### src/rtl/pipe_hazard_ctrl_if.sv
`timescale 1ns/1ps
`default_nettype none
// ============================================================================
// Module      : pipe_hazard_ctrl_if
// Description : Signal bundle between the decode/execute/writeback stages and
//               the hazard controller. The master side is the pipeline, which
//               drives the requests. The slave side is the hazard controller,
//               which returns stall/flush status.
// Revision    : 1.0 - initial release
// ============================================================================
interface pipe_hazard_ctrl_if;

  // Decode issue
  logic       issue_valid;
  logic [4:0] issue_rd;
  logic [4:0] issue_rs1;
  logic       issue_rs1_used;
  logic [4:0] issue_rs2;
  logic       issue_rs2_used;

  // Retire / squash
  logic       wb_valid;
  logic [4:0] wb_rd;
  logic       kill_valid;
  logic [4:0] kill_rd;

  // Pipeline control requests
  logic       mem_stall;
  logic       redirect_valid;

  // Controller status
  logic       stall_out;
  logic       flush_out;
  logic       pending_any;
  logic       sb_error;

  modport master (
    output issue_valid, issue_rd, issue_rs1, issue_rs1_used,
    output issue_rs2, issue_rs2_used,
    output wb_valid, wb_rd, kill_valid, kill_rd,
    output mem_stall, redirect_valid,
    input  stall_out, flush_out, pending_any, sb_error
  );

  modport slave (
    input  issue_valid, issue_rd, issue_rs1, issue_rs1_used,
    input  issue_rs2, issue_rs2_used,
    input  wb_valid, wb_rd, kill_valid, kill_rd,
    input  mem_stall, redirect_valid,
    output stall_out, flush_out, pending_any, sb_error
  );

endinterface : pipe_hazard_ctrl_if
`default_nettype wire

### src/rtl/pipe_hazard_ctrl.sv
`timescale 1ns/1ps
`default_nettype none
// ============================================================================
// Module      : pipe_hazard_ctrl
// Description : Scoreboard hazard detector and flush sequencer for the in-order
//               integer pipeline. A small counter per architectural register
//               tracks writes issued but not yet retired. Decode is held while
//               a source has a pending writer, while a destination counter is
//               saturated, or while memory is busy. A redirect from execute
//               starts a FLUSH_CYCLES-long flush of fetch/decode.
// Options     : `define PHC_WB_BYPASS_EN to let a source whose last pending
//               writer retires this very cycle issue without waiting (the
//               writeback value is forwarded into decode).
// Revision    : 1.0 - initial release
// ============================================================================
module pipe_hazard_ctrl #(
  parameter int NUM_REGS     = 32,
  parameter int CNT_W        = 2,
  parameter int FLUSH_CYCLES = 2
) (
  input  wire logic         clk,
  input  wire logic         reset,
  pipe_hazard_ctrl_if.slave bus
);

  localparam int              SUM_W      = CNT_W + 2;
  localparam logic [CNT_W-1:0] CNT_MAX   = {CNT_W{1'b1}};
  localparam logic [CNT_W-1:0] CNT_ONE   = CNT_W'(1);
  localparam logic [3:0]       FLUSH_LOAD = 4'(FLUSH_CYCLES - 1);

  typedef enum logic [0:0] {
    ST_RUN   = 1'b0,
    ST_FLUSH = 1'b1
  } state_e;

  state_e     state_q, state_d;
  logic [3:0] flush_cnt_q, flush_cnt_d;
  logic       sb_error_q, sb_error_d;

  logic       in_run;
  logic       flush_o;

  // Read-only view of every counter; entry 0 is the hard-wired x0 slot.
  logic [CNT_W-1:0]    cnt_view [NUM_REGS];
  logic [NUM_REGS-1:0] busy_vec;
  logic [NUM_REGS-1:0] underflow_vec;

  logic [CNT_W-1:0] cnt_rs1, cnt_rs2, cnt_rd;
  logic             rs1_byp, rs2_byp;
  logic             raw_rs1, raw_rs2, raw, sat;
  logic             stall_o, accept;

  // --------------------------------------------------------------------------
  // Hazard evaluation. Only registered counters feed these terms so the stall
  // path never loops back through this cycle's counter update.
  // --------------------------------------------------------------------------
  assign cnt_rs1 = cnt_view[bus.issue_rs1];
  assign cnt_rs2 = cnt_view[bus.issue_rs2];
  assign cnt_rd  = cnt_view[bus.issue_rd];

`ifdef PHC_WB_BYPASS_EN
  // A lone pending writer retiring right now can be forwarded, so it is not
  // a hazard for the reader in decode.
  assign rs1_byp = bus.wb_valid && (bus.wb_rd == bus.issue_rs1) && (cnt_rs1 == CNT_ONE);
  assign rs2_byp = bus.wb_valid && (bus.wb_rd == bus.issue_rs2) && (cnt_rs2 == CNT_ONE);
`else
  assign rs1_byp = 1'b0;
  assign rs2_byp = 1'b0;
`endif

  assign raw_rs1 = bus.issue_rs1_used && (bus.issue_rs1 != 5'd0) &&
                   (cnt_rs1 != '0) && !rs1_byp;
  assign raw_rs2 = bus.issue_rs2_used && (bus.issue_rs2 != 5'd0) &&
                   (cnt_rs2 != '0) && !rs2_byp;
  assign raw     = raw_rs1 || raw_rs2;

  // A saturated destination cannot take another increment.
  assign sat     = (bus.issue_rd != 5'd0) && (cnt_rd == CNT_MAX);

  assign stall_o = bus.issue_valid && in_run && (raw || sat || bus.mem_stall);
  assign accept  = bus.issue_valid && in_run && !stall_o && !bus.redirect_valid;

  // --------------------------------------------------------------------------
  // Per-register pending counters
  // --------------------------------------------------------------------------
  // x0 is never written, so its slot is permanently idle.
  generate
    if (1) begin : g_x0
      assign cnt_view[0]      = '0;
      assign busy_vec[0]      = 1'b0;
      assign underflow_vec[0] = 1'b0;
    end
  endgenerate

  generate
    for (genvar r = 1; r < NUM_REGS; r++) begin : g_cnt
      logic [CNT_W-1:0] cnt_q, cnt_d;
      logic             inc, wb_dec, kill_dec;
      logic [SUM_W-1:0] sum;

      assign inc      = accept         && (bus.issue_rd == 5'(r));
      assign wb_dec   = bus.wb_valid   && (bus.wb_rd    == 5'(r));
      assign kill_dec = bus.kill_valid && (bus.kill_rd  == 5'(r));

      // Two's-complement sum with headroom for one increment and two decrements.
      assign sum = {2'b00, cnt_q} + SUM_W'(inc) - SUM_W'(wb_dec) - SUM_W'(kill_dec);

      // Negative results clamp to zero and are flagged; the upper saturation
      // branch is defensive, as issue is held off while the counter is full.
      always_comb begin
        cnt_d = sum[CNT_W-1:0];
        if (sum[SUM_W-1]) begin
          cnt_d = '0;
        end else if (sum[CNT_W]) begin
          cnt_d = CNT_MAX;
        end
      end

      // Counter register, cleared only by reset.
      always_ff @(posedge clk) begin
        if (reset) begin
          cnt_q <= '0;
        end else begin
          cnt_q <= cnt_d;
        end
      end

      assign cnt_view[r]      = cnt_q;
      assign busy_vec[r]      = (cnt_q != '0);
      assign underflow_vec[r] = sum[SUM_W-1];
    end
  endgenerate

  // --------------------------------------------------------------------------
  // Flush sequencer
  // --------------------------------------------------------------------------
  // Next-state: a redirect (re)loads the remaining-cycle counter; FLUSH exits
  // once the counter has reached zero.
  always_comb begin
    state_d     = state_q;
    flush_cnt_d = flush_cnt_q;
    in_run      = 1'b0;
    flush_o     = 1'b0;
    case (state_q)
      ST_RUN: begin
        in_run = 1'b1;
        if (bus.redirect_valid) begin
          state_d     = ST_FLUSH;
          flush_cnt_d = FLUSH_LOAD;
        end
      end
      ST_FLUSH: begin
        flush_o = 1'b1;
        if (bus.redirect_valid) begin
          flush_cnt_d = FLUSH_LOAD;
        end else if (flush_cnt_q == 4'd0) begin
          state_d = ST_RUN;
        end else begin
          flush_cnt_d = flush_cnt_q - 4'd1;
        end
      end
      default: begin
        state_d     = ST_RUN;
        flush_cnt_d = 4'd0;
      end
    endcase
  end

  // State and flush counter registers.
  always_ff @(posedge clk) begin
    if (reset) begin
      state_q     <= ST_RUN;
      flush_cnt_q <= 4'd0;
    end else begin
      state_q     <= state_d;
      flush_cnt_q <= flush_cnt_d;
    end
  end

  // --------------------------------------------------------------------------
  // Sticky scoreboard error: any counter asked to go below zero.
  // --------------------------------------------------------------------------
  assign sb_error_d = sb_error_q || (|underflow_vec);

  // Error flag register, cleared only by reset.
  always_ff @(posedge clk) begin
    if (reset) begin
      sb_error_q <= 1'b0;
    end else begin
      sb_error_q <= sb_error_d;
    end
  end

  // --------------------------------------------------------------------------
  // Outputs
  // --------------------------------------------------------------------------
  assign bus.stall_out   = stall_o;
  assign bus.flush_out   = flush_o;
  assign bus.pending_any = |busy_vec;
  assign bus.sb_error    = sb_error_q;

endmodule : pipe_hazard_ctrl
`default_nettype wire
### src/flat_wrapper.sv
// flat-port wrapper written by rule: the top's interface ports become plain ports
module pipe_hazard_ctrl_flat 
#(
  parameter int NUM_REGS     = 32,
  parameter int CNT_W        = 2,
  parameter int FLUSH_CYCLES = 2
)
  (clk, reset, bus_issue_valid, bus_issue_rd, bus_issue_rs1, bus_issue_rs1_used, bus_issue_rs2, bus_issue_rs2_used, bus_wb_valid, bus_wb_rd, bus_kill_valid, bus_kill_rd, bus_mem_stall, bus_redirect_valid, bus_stall_out, bus_flush_out, bus_pending_any, bus_sb_error);
  pipe_hazard_ctrl_if bus_i ();
  input  wire logic clk;
  input  wire logic reset;
  input wire logic [$bits(bus_i.issue_valid)-1:0] bus_issue_valid;
  input wire logic [$bits(bus_i.issue_rd)-1:0] bus_issue_rd;
  input wire logic [$bits(bus_i.issue_rs1)-1:0] bus_issue_rs1;
  input wire logic [$bits(bus_i.issue_rs1_used)-1:0] bus_issue_rs1_used;
  input wire logic [$bits(bus_i.issue_rs2)-1:0] bus_issue_rs2;
  input wire logic [$bits(bus_i.issue_rs2_used)-1:0] bus_issue_rs2_used;
  input wire logic [$bits(bus_i.wb_valid)-1:0] bus_wb_valid;
  input wire logic [$bits(bus_i.wb_rd)-1:0] bus_wb_rd;
  input wire logic [$bits(bus_i.kill_valid)-1:0] bus_kill_valid;
  input wire logic [$bits(bus_i.kill_rd)-1:0] bus_kill_rd;
  input wire logic [$bits(bus_i.mem_stall)-1:0] bus_mem_stall;
  input wire logic [$bits(bus_i.redirect_valid)-1:0] bus_redirect_valid;
  output wire logic [$bits(bus_i.stall_out)-1:0] bus_stall_out;
  output wire logic [$bits(bus_i.flush_out)-1:0] bus_flush_out;
  output wire logic [$bits(bus_i.pending_any)-1:0] bus_pending_any;
  output wire logic [$bits(bus_i.sb_error)-1:0] bus_sb_error;
  assign bus_i.issue_valid = bus_issue_valid;
  assign bus_i.issue_rd = bus_issue_rd;
  assign bus_i.issue_rs1 = bus_issue_rs1;
  assign bus_i.issue_rs1_used = bus_issue_rs1_used;
  assign bus_i.issue_rs2 = bus_issue_rs2;
  assign bus_i.issue_rs2_used = bus_issue_rs2_used;
  assign bus_i.wb_valid = bus_wb_valid;
  assign bus_i.wb_rd = bus_wb_rd;
  assign bus_i.kill_valid = bus_kill_valid;
  assign bus_i.kill_rd = bus_kill_rd;
  assign bus_i.mem_stall = bus_mem_stall;
  assign bus_i.redirect_valid = bus_redirect_valid;
  assign bus_stall_out = bus_i.stall_out;
  assign bus_flush_out = bus_i.flush_out;
  assign bus_pending_any = bus_i.pending_any;
  assign bus_sb_error = bus_i.sb_error;
  pipe_hazard_ctrl #(.NUM_REGS(NUM_REGS), .CNT_W(CNT_W), .FLUSH_CYCLES(FLUSH_CYCLES)) u_core (.clk(clk), .reset(reset), .bus(bus_i));
endmodule
### config.mk
export PLATFORM = asap7
export DESIGN_NAME = pipe_hazard_ctrl_flat
export DESIGN_NICKNAME = d
export VERILOG_FILES = /design/src/rtl/pipe_hazard_ctrl_if.sv /design/src/rtl/pipe_hazard_ctrl.sv /design/src/flat_wrapper.sv
export SDC_FILE = /design/constraint.sdc
export NUM_CORES = 1
export LEC_CHECK = 0
export BUFFER_PORTS_ARGS = -buffer_cell BUFx2_ASAP7_75t_R
export CAP_MARGIN = 20
export CORE_UTILIZATION = 45
export CORNER = TC
export CTS_CLUSTER_SIZE = 20
export DETAILED_ROUTE_END_ITERATION = 8
export GPL_TIMING_DRIVEN = 1
export MAX_ROUTING_LAYER = M5
export SLEW_MARGIN = 40
export SYNTH_ARGS = -nofsm -noshare
export SYNTH_HDL_FRONTEND = slang
export SYNTH_SLANG_ARGS = --single-unit
### constraint.sdc
# times in ps, capacitances in fF
create_clock -name clk -period 1860 [get_ports clk]
set_clock_uncertainty 5 [all_clocks]
set_input_delay 0 -clock clk [delete_from_list [all_inputs] [get_ports clk]]
set_output_delay 0 -clock clk [all_outputs]
set_load 1 [all_outputs]
# Word-level counts from Yosys, hierarchy flattened
# Index checks and enable logic that the tools add are counted.
# classes
addsub	94
n_mul	0
div_mod_pow	0
n_lt_le_gt_ge	3
eq_ne	96
shifts	0
n_mux	50
bitwise	4
reduce_logical	179
# op_table
cell	n
$sub 4x1->4	62
$eq 5x5->1 const B	48
$eq 5x4->1 const B	24
$logic_and 1x1->1	102
$add 2x1->3	31
$mux 2	37
$reduce_bool 2->1	33
$reduce_or 2->1	31
$reduce_or 31->1	2
$eq 5x3->1 const B	12
$bmux 2 s5	3
$eq 5x2->1 const B	6
$ge 6x6->1 const B	3
$not 5->6	3
$eq 5x1->1 const B	3
$reduce_bool 5->1	3
$mux 4	3
$pmux 4 s2	1
$mux 1	5
$logic_not 4->1	1
$logic_or 1x1->1	4
$sub 4x1->4 const B	1
$ne 3x3->1 const B	1
$eq 2x2->1 const B	1
5 further kinds	6
# totals
regBits	68
latch_bits	0
mem_bits_rw	0
mem_bits_ro	0
inputBits	34
output_inout_bits	4
word_cells	460
mem_count	0

# Logic depth before layout (Yosys ltp)
# Gate-level depths: netlist of run 1.
# depth
ltp_word	19
ltp_mapped	20
ltp_nobuf	17

# Worst setup path after synthesis of run 1
# Ideal clock, no wire load.
# synth_path
path_kind	register to register
start	reg u_core.g_cnt[26].cnt_q[1]
end	reg u_core.sb_error_q, in the netlist u_core.bus.sb_error
setup_time_ps	6.2
t_arrival_ps	615.3
required_ps	1848.8
slack_ps	1233.4
stages_incl_launch_ff	20
n_path_buf	2
synth_period_minus_slack_ps	626.6
cell_sequence	DFFHQNx1 AND2x2 AOI211x1 OR4x1 OA211x2 OR3x1 AO32x1 BUFx6f BUFx12f OR3x1 OR2x2 XNOR2x2 FAx1 INVx1 AND2x2 OA21x2 OR5x1 AO221x1 OR5x1 OA31x2
# synth_between
elab_chain_cells	18
word_cells_on_any_way	148
cone_classes	add/sub: 93; eq/ne: 1; mux: 9; reduce/logical: 45
# synth_lines
element	line	rtl
start, declared	pipe_hazard_ctrl.sv:97	logic [CNT_W-1:0] cnt_q, cnt_d;
start signal, assigned	pipe_hazard_ctrl.sv:124	cnt_q <= cnt_d;
$bmux 2 s5, on equally long branches	pipe_hazard_ctrl.sv:57, pipe_hazard_ctrl.sv:58	
$mux 2, on equally long branches (2 in a row)	pipe_hazard_ctrl.sv:57, pipe_hazard_ctrl.sv:58	
$reduce_bool 2->1, on equally long branches	pipe_hazard_ctrl.sv:72, pipe_hazard_ctrl.sv:74	
$logic_and 1x1->1, on equally long branches	pipe_hazard_ctrl.sv:71, pipe_hazard_ctrl.sv:73	
$logic_or 1x1->1	pipe_hazard_ctrl.sv:75	assign raw = raw_rs1 || raw_rs2;
$logic_or 1x1->1 (2 in a row)	pipe_hazard_ctrl.sv:80	assign stall_o = bus.issue_valid && in_run && (raw || sat || bus.mem_stall);
$logic_and 1x1->1	pipe_hazard_ctrl.sv:80	
$logic_not 1->1	pipe_hazard_ctrl.sv:81	assign accept = bus.issue_valid && in_run && !stall_o && !bus.redirect_valid;
$logic_and 1x1->1 (2 in a row)	pipe_hazard_ctrl.sv:81	
$logic_and 1x1->1	pipe_hazard_ctrl.sv:101	assign inc = accept && (bus.issue_rd == 5'(r));
$add 2x1->3	pipe_hazard_ctrl.sv:106	assign sum = {2'b00, cnt_q} + SUM_W'(inc) - SUM_W'(wb_dec) - SUM_W'(kill_dec);
$sub 4x1->4 (2 in a row)	pipe_hazard_ctrl.sv:106	
$reduce_or 31->1 *	pipe_hazard_ctrl.sv:183	assign sb_error_d = sb_error_q || (|underflow_vec);
$logic_or 1x1->1 *	pipe_hazard_ctrl.sv:183	
end signal, assigned	pipe_hazard_ctrl.sv:190	sb_error_q <= sb_error_d;
end, declared	pipe_hazard_ctrl.sv:38	logic sb_error_q, sb_error_d;
# Mark *: on every way between the ends. The rest lies on a longest branch, timed or not. The select of a mux whose other input is x is not followed.
# A chain may end at the register's enable or synchronous reset.

# Worst setup path in the final report of run 1
# layout_path
start	reg u_core.g_cnt[25].cnt_q[1]
end	reg u_core.sb_error_q, in the netlist u_core.bus.sb_error
# layout_between
elab_chain_cells	18
word_cells_on_any_way	148
cone_classes	add/sub: 93; eq/ne: 1; mux: 9; reduce/logical: 45
# layout_lines
element	line
start, declared	pipe_hazard_ctrl.sv:97
start signal, assigned	pipe_hazard_ctrl.sv:124
$bmux 2 s5, on equally long branches	pipe_hazard_ctrl.sv:57, pipe_hazard_ctrl.sv:58
$mux 2, on equally long branches (2 in a row)	pipe_hazard_ctrl.sv:57, pipe_hazard_ctrl.sv:58
$reduce_bool 2->1, on equally long branches	pipe_hazard_ctrl.sv:72, pipe_hazard_ctrl.sv:74
$logic_and 1x1->1, on equally long branches	pipe_hazard_ctrl.sv:71, pipe_hazard_ctrl.sv:73
$logic_or 1x1->1	pipe_hazard_ctrl.sv:75
$logic_or 1x1->1 (2 in a row)	pipe_hazard_ctrl.sv:80
$logic_and 1x1->1	pipe_hazard_ctrl.sv:80
$logic_not 1->1	pipe_hazard_ctrl.sv:81
$logic_and 1x1->1 (2 in a row)	pipe_hazard_ctrl.sv:81
$logic_and 1x1->1	pipe_hazard_ctrl.sv:101
$add 2x1->3	pipe_hazard_ctrl.sv:106
$sub 4x1->4 (2 in a row)	pipe_hazard_ctrl.sv:106
$reduce_or 31->1 *	pipe_hazard_ctrl.sv:183
$logic_or 1x1->1 *	pipe_hazard_ctrl.sv:183
# Marked as above.

==> results of run 1 <==
-- per-layer routing --
metal | vias to the layer above | share of wire, % | track usage [%]
M6 | 0 | 0 | -
M5 | 0 | 1.3 | 1.86
M2 | 4331 | 39 | 27.6
M1 | 2835 | - | -
M4 | 39 | 10 | 2.94
M7 | - | 0 | -
M3 | 566 | 49 | 23.5
-- metrics by stage --
step / total power [mW] / hold WS (ps) / cells
2_1_floorplan: 0.0685 / 2.09 / 824
3_3_place_gp: 0.0721 / 26.1 / 918
3_5_place_dp: 0.0723 / 28.1 / 918
4_1_cts: 0.111 / 1.74 / 940
5_1_grt: 0.114 / 1.53 / 942
6_report: 0.112 / 0.781 / 942
-- worst max path at each step --
| stage | slack (ps) | cells after the start | start | endpoint |
|---|---|---|---|---|
| floorplan | 1233 | 19 | u_core.g_cnt[26].cnt_q[1]$_SDFF_PP0_ | u_core.bus.sb_error$_SDFF_PP0_ |
| global placement | 1195 | 15 | u_core.g_cnt[26].cnt_q[1]$_SDFF_PP0_ | u_core.bus.sb_error$_SDFF_PP0_ |
| detailed placement | 1188 | 17 | u_core.g_cnt[26].cnt_q[1]$_SDFF_PP0_ | u_core.bus.sb_error$_SDFF_PP0_ |
| CTS | 1185 | 15 | u_core.g_cnt[26].cnt_q[1]$_SDFF_PP0_ | u_core.bus.sb_error$_SDFF_PP0_ |
| global route | 1165 | 17 | u_core.g_cnt[25].cnt_q[1]$_SDFF_PP0_ | u_core.bus.sb_error$_SDFF_PP0_ |
| finish | 1177 | 15 | u_core.g_cnt[25].cnt_q[1]$_SDFF_PP0_ | u_core.bus.sb_error$_SDFF_PP0_ |
-- cell usage after synthesis (2+ instances only) --
library cell | number | share of area, %
BUFx2_ASAP7_75t_R | 42 | 3.2
AO21x1_ASAP7_75t_R | 8 | 0.73
NAND3x1_ASAP7_75t_R | 7 | 1.2
AO221x1_ASAP7_75t_R | 9 | 1.4
AO211x2_ASAP7_75t_R | 2 | 0.49
OAI21x1_ASAP7_75t_R | 15 | 1.8
NOR2x1_ASAP7_75t_R | 33 | 3.0
AND5x1_ASAP7_75t_R | 7 | 0.86
AO31x2_ASAP7_75t_R | 2 | 0.49
AND4x1_ASAP7_75t_R | 22 | 2.4
OR4x1_ASAP7_75t_R | 24 | 2.6
OA31x2_ASAP7_75t_R | 2 | 0.46
AND3x1_ASAP7_75t_R | 80 | 7.3
BUFx4f_ASAP7_75t_R | 2 | 0.24
XNOR2x2_ASAP7_75t_R | 26 | 4.4
AO22x1_ASAP7_75t_R | 3 | 0.41
OAI22x1_ASAP7_75t_R | 3 | 0.46
OR3x1_ASAP7_75t_R | 48 | 4.4
AO32x1_ASAP7_75t_R | 2 | 0.24
NAND2x1_ASAP7_75t_R | 84 | 7.7
BUFx6f_ASAP7_75t_R | 3 | 0.46
AOI211x1_ASAP7_75t_R | 15 | 2.8
DFFHQNx1_ASAP7_75t_R | 68 | 21
OA211x2_ASAP7_75t_R | 71 | 8.7
OR5x1_ASAP7_75t_R | 8 | 0.98
OR2x2_ASAP7_75t_R | 17 | 1.6
BUFx3_ASAP7_75t_R | 4 | 0.37
INVx1_ASAP7_75t_R | 98 | 4.5
FAx1_ASAP7_75t_R | 31 | 6.6
AND2x2_ASAP7_75t_R | 56 | 5.1
AOI21x1_ASAP7_75t_R | 5 | 0.61
OA21x2_ASAP7_75t_R | 15 | 1.6
XOR2x2_ASAP7_75t_R | 4 | 0.67
-- layout make-up --
cell class / instances / area [um^2]
Inverter: 99 / 4.39
Tap cell: 106 / 3.09
Clock buffer: 13 / 2.07
Multi-Input combinational cell: 605 / 66.7
Sequential cell: 68 / 19.8
Timing Repair Buffer: 48 / 3.98
Clock inverter: 3 / 0.248
Fill cell: 1104 / 107
-- cells by family after synthesis --
kind of cell             count (synthesis)  share of synthesized area, %
buffers and inverters                  151                          9.15
AND/OR/NAND/NOR                        388                          37.4
XOR/XNOR                                30                          5.05
flip-flops                              68                          20.8
AO/OA/AOI/OAI                          156                          20.9
adder cells (fa/ha/maj)                 31                          6.64
-- state kept, by name, summed over array words and instances (netlist names) --
| register | cells |
|---|---|
| u_core.flush_cnt_q | 4 |
| u_core.g_cnt.cnt_q | 62 |
| u_core.state_q | 1 |
| u_core.bus.sb_error | 1 |
-- power by group through the flow --
| stage | Clock, mW | Combinational, mW | Sequential, mW |
|---|---|---|---|
| 2_1_floorplan | 0 | 0.0216 | 0.0469 |
| 3_3_place_gp | 0 | 0.0248 | 0.0474 |
| 3_5_place_dp | 0 | 0.0249 | 0.0474 |
| 4_1_cts | 0.0404 | 0.0251 | 0.0455 |
| 5_1_grt | 0.0419 | 0.0266 | 0.0456 |
| 6_report | 0.0404 | 0.0256 | 0.0455 |
-- repair_timing --
| action | 4_1_cts | 5_1_grt |
|---|---|---|
| hold buffers | 6 | 0 |
| hold endpoints to repair | 18 | 0 |
| gates resized for setup | 0 | 0 |
| setup endpoints to repair | 0 | 0 |
-- tightest hold or removal path: stages --
cell	delay, ps
BUFx2_ASAP7_75t_R	13
BUFx2_ASAP7_75t_R	50
AOI211x1_ASAP7_75t_R	23
==> impl_results.md, run 1 <==
* Outcome: completed
* Destination of the worst register-to-register timing path: u_core.bus.sb_error$_SDFF_PP0_
* Number of violations of the max-capacitance limit at 0
* Total nets after synthesis at 889
* Detailed-route DRC error count at 0
* Reg clk slew, reported paths at about 26 ps
* Startpoint type of the worst setup path: register
* Share of post-route cells with drive strength above 1 at 31.8%
* Port Buffers at 37
* Number of flip-flops and latches in the synthesized netlist at 68
* Number of distinct library cell variants in the gate-level netlist after synthesis at 41
* Clock tree from TritonCTS: built
* Endpoint type of the worst setup path: register
* CTS HTree Levels at 3
* Peak VDD IR at 543 uV
* Fin area at 100 um^2
* Fraction of power spent switching nets at slightly below 30%
* Total die area at 274 um^2
* Finished Core Util at between 40% and 50%
* Relative contribution of the clock network to total power at 36.2%
* Area inside the core boundary at 207 um^2
* Die X-Extent at between 15 and 20 um
* Cell area after technology mapping at about 95 um^2
* Overall overflow remaining after global route at 0
* Hold Crit Depth at 3
* Height of the die at 16.5 um
* Routed wl M3 at 1310 um
* Instance area after placement at 97.0 um^2
* IO Pins at 38
* Number of CTS-inserted buffers at 9
* CP peak stage delay at roughly 74 ps
* Hold crit path type: in -> reg
* CP dominant cell by count: OA211x2_ASAP7_75t_R
* M4 layer wire length in the routed design at 272 um
* N_diodes at 0
* Async SR Flop Fraction at 0%
* Leakage dissipation at 92.2 nW
* Source-to-sink clock delay at the later pin of the worst-skew pair at 66 ps
* Critical path buffer and inverter count at 1
* Part of the power in registers at roughly two fifths
* Per-instance average area after synthesis at 0.116 um^2
* Worst-margin pin slew at 155 ps
* Wirelength per Cell at 2.83 um
* Highest-count cells in the layout ignoring fill and taps: 97 x INVx1_ASAP7_75t_R, 84 x NAND2x1_ASAP7_75t_R, 80 x AND3x1_ASAP7_75t_R, 71 x OA211x2_ASAP7_75t_R, 68 x DFFHQNx1_ASAP7_75t_R
* Routability congestion estimate at 0.674
* Remaining antenna violation count after routing at 0
* Critical Path, Cell by Cell: INVx1 -> OA211x2 -> OR4x1 -> OA211x2 -> OR3x1 -> AO32x1 -> OR3x2 -> OR2x2 -> XOR2x2 -> FAx1 -> OA211x2 -> OR5x1 -> AO221x1 -> OR5x1 -> OA31x2
* Number of cell instances on the worst register-to-register path at 15
* Unrepaired setup endpoints after global routing: false
* Leading cell type in the layout, fill and taps excluded: INVx1_ASAP7_75t_R
* Family of cells with the greatest summed delay on the critical path: simple AND/OR/NAND/NOR gates
* Startpoint of the lowest-slack hold path: reset
* Clock tree root buffer cell: BUFx4_ASAP7_75t_R
* Max FO, Critical Path at 17
* Worst endpoint required time at 1917 ps
* Critical path class: reg -> reg
* Signed area change from the synthesized netlist to the final layout at 5.31%
* # rows at 53
* Synth Warn # at 1
* Reg-to-reg startpoint: u_core.g_cnt[25].cnt_q[1]$_SDFF_PP0_
* Global router's overall resource usage at 15.0%
* Pwr/cell area at 1110 nW/um^2
* Worst slew margin relative to its limit at 51.6%
* DRT M2 WL at 1050 um
* Top FF cell, synth: DFFHQNx1_ASAP7_75t_R
* Slowest library cell on the worst path: DFFHQNx1_ASAP7_75t_R
* Post-CTS setup-driven buffer insertion count at 0
* F_max at ~1500 MHz
* Clock buffer depth at 2
* Terminating pin of the worst hold path: u_core.g_cnt[15].cnt_q[1]$_SDFF_PP0_
* Setup TNS at 0 ps
* Gate power share at around 23%
* Internal power consumption at 78.3 uW
* Total clock sinks at 68
* Final setup violation count at 0
* Seq/Total Area, Yosys at 20.8%
* Post-placement setup slack at about 1200 ps
* Final worst-path cycle share at around 37%
* Gate count after technology mapping at 824
* Pins over their slew limit at 0
* Setup slack, reg-to-reg at 1177 ps
* Time the worst path needs with I/O delays and setup at 683 ps
* Routed wire length at 2670 um
* Nets@finish at 896
* Dpl hpwl at 2110 um
* Via-per-instance ratio at 8.25
* 1st-iter DRT viols at ~290
* Hold Vio Cnt, Final at 0
* Number of vias in the routed layout at ~7800
* Vias in the first global route at 6933
* Global-route wire length before repair at a little under 4000 um
* Arrival time reported for the critical path endpoint at 740 ps
* Least setup slack across all paths after layout at 1177 ps
* Maximum number of pins on one net before global-route repair at 69
* Pre-antenna DRT Iters at 4
* Net Switching at 33.1 uW
* Starting density of the core at 46.0%
(Power assumes the default switching activity.)
==> run 2, diff against run 1 <==
- PLACE_DENSITY: default -> 0.66
- clock period: 1860 -> 557 ps (I/O delays scaled with it)
==> impl_results.md, run 2 (synthesized netlist as in run 1, its figures left out) <==
* Number of CTS-inserted buffers at 9 (unchanged)
* Fraction of power spent switching nets at 29.8% (was 29.7%)
* Arrival time reported for the critical path endpoint at 648 ps (was 740 ps)
* Gate power share at 25.2% (was 23.0%)
* Overall overflow remaining after global route at 0 (unchanged)
* Nets@finish at 1064 (was 896)
* Net Switching at 120 uW (was 33.1 uW)
* Final setup violation count at 1 (was 0)
* Pwr/cell area at 3470 nW/um^2 (was 1110 nW/um^2)
* Setup TNS at -32.0 ps (was 0 ps)
* Highest-count cells in the layout ignoring fill and taps: 154 x BUFx3_ASAP7_75t_R, 98 x INVx1_ASAP7_75t_R, 84 x NAND2x1_ASAP7_75t_R, 80 x AND3x1_ASAP7_75t_R, 71 x OA211x2_ASAP7_75t_R (was 97 x INVx1_ASAP7_75t_R, 84 x NAND2x1_ASAP7_75t_R, 80 x AND3x1_ASAP7_75t_R, 71 x OA211x2_ASAP7_75t_R, 68 x DFFHQNx1_ASAP7_75t_R)
* CTS HTree Levels at 3 (unchanged)
* Fillers at 1091 (was 1104)
* Relative contribution of the clock network to total power at 37.4% (was 36.2%)
* Reg clk slew, reported paths at 27 ps (was 26 ps)
* Startpoint type of the worst setup path: register (unchanged)
* Critical path class: reg -> reg (unchanged)
* Outcome: finished, violations left (was completed)
* Worst endpoint required time at 616 ps (was 1917 ps)
* Leakage dissipation at 124 nW (was 92.2 nW)
* N_diodes at 0 (unchanged)
* Max FO, Critical Path at 5 (was 17)
* Signed area change from the synthesized netlist to the final layout at 21.5% (was 5.31%)
* Dpl hpwl at 2300 um (was 2110 um)
* Hold Vio Cnt, Final at 0 (unchanged)
* Total clock sinks at 68 (unchanged)
* Largest register by flop count: u_core.g_cnt.cnt_q (unchanged)
* Source-to-sink clock delay at the later pin of the worst-skew pair at 67 ps (was 66 ps)
* IO Pins at 38 (unchanged)
* Worst-margin pin slew at 144 ps (was 155 ps)
* Share of post-route cells with drive strength above 1 at 43.2% (was 31.8%)
* Detailed-route DRC error count at 0 (unchanged)
* Wirelength per Cell at 2.57 um (was 2.83 um)
* Clock tree root buffer cell: BUFx4_ASAP7_75t_R (unchanged)
* Hold crit path type: in -> reg (unchanged)
* Remaining antenna violation count after routing at 0 (unchanged)
* Placed instance count at 1072 (was 918)
* Top flop regs: u_core.g_cnt.cnt_q x62, u_core.flush_cnt_q x4 (unchanged)
* Maximum number of pins on one net before global-route repair at 43 (was 69)
* Total die area at 274 um^2 (unchanged)
* Violations in the final reports: setup timing
* Number of vias in the routed layout at 8633 (was 7771)
* Routability congestion estimate at 0.693 (was 0.674)
* Vias in the first global route at 7541 (was 6933)
* Endpoint type of the worst setup path: register (unchanged)
* F_max at 1700 MHz (was 1460 MHz)
* Die X-Extent at 16.5 um (unchanged)
* Clock tree from TritonCTS: built (unchanged)
* Least setup slack across all paths after layout at -32.0 ps (was 1177 ps)
* Part of the power in registers at 37.4% (was 40.8%)
* Clock buffer depth at 2 (unchanged)
* Final worst-path cycle share at 106% (was 36.7%)
* Via-per-instance ratio at 7.78 (was 8.25)
* Peak VDD IR at 1360 uV (was 543 uV)
* Routed wire length at 2860 um (was 2670 um)
* Unrepaired setup endpoints after global routing: true (was false)
* Area inside the core boundary at 207 um^2 (unchanged)
* Worst slew margin relative to its limit at 55.1% (was 51.6%)
* Height of the die at 16.5 um (unchanged)
* Internal power consumption at 282 uW (was 78.3 uW)
* 1st-iter DRT viols at 296 (was 285)
* Layout Cells excl Fill at 1110 (was 942)
* Leading cell type in the layout, fill and taps excluded: BUFx3_ASAP7_75t_R (was INVx1_ASAP7_75t_R)
* Pins over their slew limit at 0 (unchanged)
* Port Buffers at 37 (unchanged)
* # rows at 53 (unchanged)
* Worst hold-check slack at 7.64 ps (was 0.781 ps)
* Global router's overall resource usage at 16.3% (was 15.0%)
* Pre-antenna DRT Iters at 4 (unchanged)
* Number of violations of the max-capacitance limit at 0 (unchanged)
* Number of flip-flops in the largest register at 62 (unchanged)
* Time the worst path needs with I/O delays and setup at 589 ps (was 683 ps)
* Starting density of the core at 46.0% (unchanged)
* Global-route wire length before repair at 4280 um (was 3940 um)
-- run 2: per-layer routing --
metal	global-route usage [%]	wire length (um)
M6	-	0
M4	3.24	370
M3	24.6	1350
M2	30.3	1080
M5	2.56	59
M7	-	0
-- run 2: area by class of cell --
type | count | area, um^2 | area share (%)
timing repair buffer | 216 | 19.1 | 16.5
multi-input combinational | 605 | 66.7 | 57.7
clock inverter | 4 | 0.365 | 0.315
inverter | 99 | 4.37 | 3.78
tap | 106 | 3.09 | 2.67
clock buffer | 12 | 2.23 | 1.93
sequential | 68 | 19.8 | 17.1
-- run 2: path summary, 6_finish.rpt --
kind / startpoint / endpoint / slack (ps) / cells after the start
hold / removal: bus_issue_rd[1] / u_core.g_cnt[29].cnt_q[1]$_SDFF_PP0_ / 8 / 5
setup / recovery: u_core.g_cnt[25].cnt_q[0]$_SDFF_PP0_ / u_core.bus.sb_error$_SDFF_PP0_ / -32 / 17
setup reg to reg: u_core.g_cnt[25].cnt_q[0]$_SDFF_PP0_ / u_core.bus.sb_error$_SDFF_PP0_ / -32 / 17
hold reg to reg: u_core.flush_cnt_q[2]$_SDFFE_PP0P_ / u_core.flush_cnt_q[3]$_SDFFE_PP0P_ / 68 / 2
-- run 2: stage by stage --
stage / worst slack [ps] / power [mW] / utilization, % / instance area (um^2)
2_1_floorplan: -64.4 / 0.228 / - / 95.3
3_3_place_gp: -16.8 / 0.255 / 53.7 / 111
3_5_place_dp: -20.2 / 0.255 / 53.7 / 111
4_1_cts: -23.9 / 0.400 / 55.9 / 116
5_1_grt: -41.5 / 0.410 / 55.9 / 116
6_report: -32.0 / 0.402 / 55.9 / 116
-- run 2: worst max-delay path: stages, from the launching register on --
cell	delay [ps]
DFFHQNx1_ASAP7_75t_R	58
INVx1_ASAP7_75t_R	13
OA211x2_ASAP7_75t_R	33
OR4x1_ASAP7_75t_R	40
OA211x2_ASAP7_75t_R	37
OR3x1_ASAP7_75t_R	27
AO32x2_ASAP7_75t_R	46
OR3x2_ASAP7_75t_R	44
OR2x2_ASAP7_75t_R	27
XNOR2x2_ASAP7_75t_R	28
FAx1_ASAP7_75t_R	21
INVx1_ASAP7_75t_R	17
AND2x2_ASAP7_75t_R	24
OA21x2_ASAP7_75t_R	17
OR5x1_ASAP7_75t_R	44
AO221x1_ASAP7_75t_R	31
OR5x1_ASAP7_75t_R	47
OA31x2_ASAP7_75t_R	26
-- run 2: what timing repair did --
| item | 4_1_cts | 5_1_grt |
|---|---|---|
| hold endpoints to repair | 18 | 0 |
| pin swaps | 5 | 5 |
| endpoints found under the setup margin | 1 | 2 |
| resized for setup | 0 | 1 |
| hold buffers | 10 | 0 |
| setup buffers | 13 | 2 |
-- run 2: power by group through the flow --
stage / logic, mW / registers (mW) / clock network (mW)
floorplan: 0.0719 / 0.157 / 0
global placement: 0.0983 / 0.157 / 0
detailed placement: 0.0983 / 0.157 / 0
CTS: 0.100 / 0.150 / 0.150
global route: 0.105 / 0.151 / 0.155
finish: 0.101 / 0.150 / 0.150
==> run 3, diff against run 2 <==
- CORE_UTILIZATION: 45 -> 30
- PLACE_DENSITY: 0.66 -> default
- RECOVER_POWER: default -> 100
==> impl_results.md, run 3 (synthesized netlist as in run 1, its figures left out) <==
* Routability congestion estimate at 0.688 (was 0.693)
* Worst setup endpoint: u_core.bus.sb_error$_SDFF_PP0_ (unchanged)
* Die X-Extent at 19.8 um (was 16.5 um)
* Number of vias in the routed layout at 8494 (was 8633)
* Setup slack, reg-to-reg at -34 ps (was -32 ps)
* Total clock sinks at 68 (unchanged)
* Pins over their slew limit at 0 (unchanged)
* Top flop regs: u_core.g_cnt.cnt_q x62, u_core.flush_cnt_q x4 (unchanged)
* Clock tree from TritonCTS: built (unchanged)
* Via-per-instance ratio at 7.50 (was 7.78)
* Routed wire length at 3000 um (was 2860 um)
* Fillers at 1566 (was 1091)
* Vias in the first global route at 7436 (was 7541)
* Number of flip-flops in the largest register at 62 (unchanged)
* Fin area at 115 um^2 (was 116 um^2)
* Area inside the core boundary at 312 um^2 (was 207 um^2)
* Time the worst path needs with I/O delays and setup at 591 ps (was 589 ps)
* Peak VDD IR at 882 uV (was 1360 uV)
* Critical path buffer and inverter count at 0 (was 2)
* Critical Path, Cell by Cell: NAND2x1 -> OA211x2 -> OA211x2 -> OR4x1 -> AO31x2 -> OR3x1 -> OR3x2 -> OR2x2 -> XOR2x2 -> FAx1 -> OA211x2 -> OR5x1 -> AO221x1 -> OR5x1 -> OA31x2 (was INVx1 -> OA211x2 -> OR4x1 -> OA211x2 -> OR3x1 -> AO32x2 -> OR3x2 -> OR2x2 -> XNOR2x2 -> FAx1 -> INVx1 -> AND2x2 -> OA21x2 -> OR5x1 -> AO221x1 -> OR5x1 -> OA31x2)
* Final setup violation count at 1 (unchanged)
* Reg clk slew, reported paths at 26 ps (was 27 ps)
* CP peak stage delay at 74 ps (was 58 ps)
* F_max at 1690 MHz (was 1700 MHz)
* Worst slew margin relative to its limit at 51.7% (was 55.1%)
* Slowest library cell on the worst path: DFFHQNx1_ASAP7_75t_R (unchanged)
* IO Pins at 38 (unchanged)
* Detailed-route DRC error count at 0 (unchanged)
* Unrepaired setup endpoints after global routing: true (unchanged)
* Largest register by flop count: u_core.g_cnt.cnt_q (unchanged)
* Destination of the worst register-to-register timing path: u_core.bus.sb_error$_SDFF_PP0_ (unchanged)
* Hold Vio Cnt, Final at 0 (unchanged)
* Critical path class: reg -> reg (unchanged)
* Number of CTS-inserted buffers at 9 (unchanged)
* Endpoint type of the worst setup path: register (unchanged)
* Starting density of the core at 30.5% (was 46.0%)
* Pwr/cell area at 3360 nW/um^2 (was 3470 nW/um^2)
* Max FO, Critical Path at 4 (was 5)
* Arrival time reported for the critical path endpoint at 648 ps (about the same)
* Leading cell type in the layout, fill and taps excluded: BUFx3_ASAP7_75t_R (unchanged)
* CP dominant cell by count: OA211x2_ASAP7_75t_R
* Instance count on the critical path at 15 (was 17)
* Final worst-path cycle share at 106% (about the same)
* Outcome: finished, violations left (unchanged)
* Total die area at 393 um^2 (was 274 um^2)
* Global-route wire length before repair at 4340 um (was 4280 um)
* Overall power of the completed layout at 388 uW (was 402 uW)
* Share of post-route cells with drive strength above 1 at 43.0% (was 43.2%)
* Highest-count cells in the layout ignoring fill and taps: 133 x BUFx3_ASAP7_75t_R, 98 x INVx1_ASAP7_75t_R, 84 x NAND2x1_ASAP7_75t_R, 80 x AND3x1_ASAP7_75t_R, 71 x OA211x2_ASAP7_75t_R (was 154 x BUFx3_ASAP7_75t_R, 98 x INVx1_ASAP7_75t_R, 84 x NAND2x1_ASAP7_75t_R, 80 x AND3x1_ASAP7_75t_R, 71 x OA211x2_ASAP7_75t_R)
* Overall overflow remaining after global route at 0 (unchanged)
* Worst-margin pin slew at 154 ps (was 144 ps)
* Dpl hpwl at 2460 um (was 2300 um)
* Port Buffers at 37 (unchanged)
* Worst endpoint required time at 614 ps (was 616 ps)
* Family of cells with the greatest summed delay on the critical path: simple AND/OR/NAND/NOR gates (unchanged)
* Number of cell instances on the worst register-to-register path at 15 (was 17)
* Remaining antenna violation count after routing at 0 (unchanged)
* Leakage dissipation at 121 nW (was 124 nW)
* Startpoint type of the worst setup path: register (unchanged)
* Source-to-sink clock delay at the later pin of the worst-skew pair at 66 ps (was 67 ps)
* Nets@finish at 1062 (was 1064)
* Violations in the final reports: setup timing (unchanged)
* Layout Cells excl Fill at 1132 (was 1110)
* Reg-to-reg startpoint: u_core.g_cnt[11].cnt_q[0]$_SDFF_PP0_ (was u_core.g_cnt[25].cnt_q[0]$_SDFF_PP0_)
* Least setup slack across all paths after layout at -34.2 ps (was -32.0 ps)
* Signed area change from the synthesized netlist to the final layout at 21.2% (was 21.5%)
* CTS HTree Levels at 3 (unchanged)
* Number of violations of the max-capacitance limit at 0 (unchanged)
* Hold crit path type: in -> reg (unchanged)
* N_diodes at 0 (unchanged)
* Startpoint of the most critical setup path: u_core.g_cnt[11].cnt_q[0]$_SDFF_PP0_ (was u_core.g_cnt[25].cnt_q[0]$_SDFF_PP0_)
* Clock tree root buffer cell: BUFx4_ASAP7_75t_R (unchanged)
* # rows at 65 (was 53)
* Maximum number of pins on one net before global-route repair at 46 (was 43)
* Instance area after placement at 112 um^2 (was 111 um^2)
* Wirelength per Cell at 2.65 um (was 2.57 um)
* Height of the die at 19.8 um (was 16.5 um)
* Setup TNS at -34.2 ps (was -32.0 ps)
* 1st-iter DRT viols at 196 (was 296)
* Pre-antenna DRT Iters at 4 (unchanged)
* Clock buffer depth at 2 (unchanged)
* Placed instance count at 1103 (was 1072)
* Global router's overall resource usage at 12.0% (was 16.3%)
run 3: tightest hold or removal path: stages:
cell	delay, ps
BUFx2_ASAP7_75t_R	13
BUFx2_ASAP7_75t_R	48
AOI211x1_ASAP7_75t_R	23
run 3: what timing repair did:
| item | in CTS | in global routing |
|---|---|---|
| setup buffers | 4 | 3 |
| hold buffers | 6 | 0 |
| pin swaps | 6 | 6 |
| hold endpoints to repair | 18 | 0 |
| resized for setup | 0 | 1 |
| endpoints found under the setup margin | 1 | 4 |
run 3: area by class of cell:
| type | count | area, um^2 | share of cell area, % |
|---|---|---|---|
| Clock buffer | 12 | 1.91 | 1.65 |
| Clock inverter | 4 | 0.408 | 0.354 |
| Timing Repair Buffer | 214 | 18.4 | 16.0 |
| Multi-Input combinational cell | 605 | 66.7 | 57.8 |
| Tap cell | 130 | 3.79 | 3.28 |
| Sequential cell | 68 | 19.8 | 17.2 |
| Inverter | 99 | 4.37 | 3.79 |
run 3: worst min path at each step:
| stage | end | startpoint | slack (ps) | depth (start not counted) |
|---|---|---|---|---|
| 2_1_floorplan | u_core.flush_cnt_q[1]$_SDFFE_PP0P_ | bus_redirect_valid | 2 | 2 |
| 3_3_place_gp | u_core.flush_cnt_q[2]$_SDFFE_PP0P_ | bus_redirect_valid | 28 | 3 |
| 3_5_place_dp | u_core.flush_cnt_q[2]$_SDFFE_PP0P_ | bus_redirect_valid | 29 | 3 |
| 4_1_cts | u_core.g_cnt[14].cnt_q[1]$_SDFF_PP0_ | reset | 2 | 3 |
| 5_1_grt | u_core.g_cnt[13].cnt_q[1]$_SDFF_PP0_ | reset | 2 | 3 |
| 6_report | u_core.g_cnt[13].cnt_q[1]$_SDFF_PP0_ | reset | 0.02 | 3 |
run 3: per-stage QoR:
stage / worst slack, ps / hold slack, ps / util (%)
2_1_floorplan: -64.4 / 2.09 / -
3_3_place_gp: -21.0 / 27.7 / 36.1
3_5_place_dp: -25.5 / 28.7 / 36.1
4_1_cts: -29.9 / 1.62 / 37.1
5_1_grt: -44.6 / 1.70 / 37.0
6_report: -34.2 / 0.0160 / 37.0
run 3: layer usage:
metal  vias up  GRT usage [%]  wire length [um]
M2        4748           21.9              1200
M1        3167              -                 -
M3         533           18.6              1450
M7           -              -                 0
M4          46           2.78               308
M6           0              -                 0
M5           0           1.33                36
run 3: where the power goes:
group / total [mW] / switching (mW) / internal, mW
Clock: 0.136 / 0.0640 / 0.0723
Combinational: 0.102 / 0.0531 / 0.0487
Sequential: 0.150 / 0.00294 / 0.147
Total: 0.388 / 0.120 / 0.268
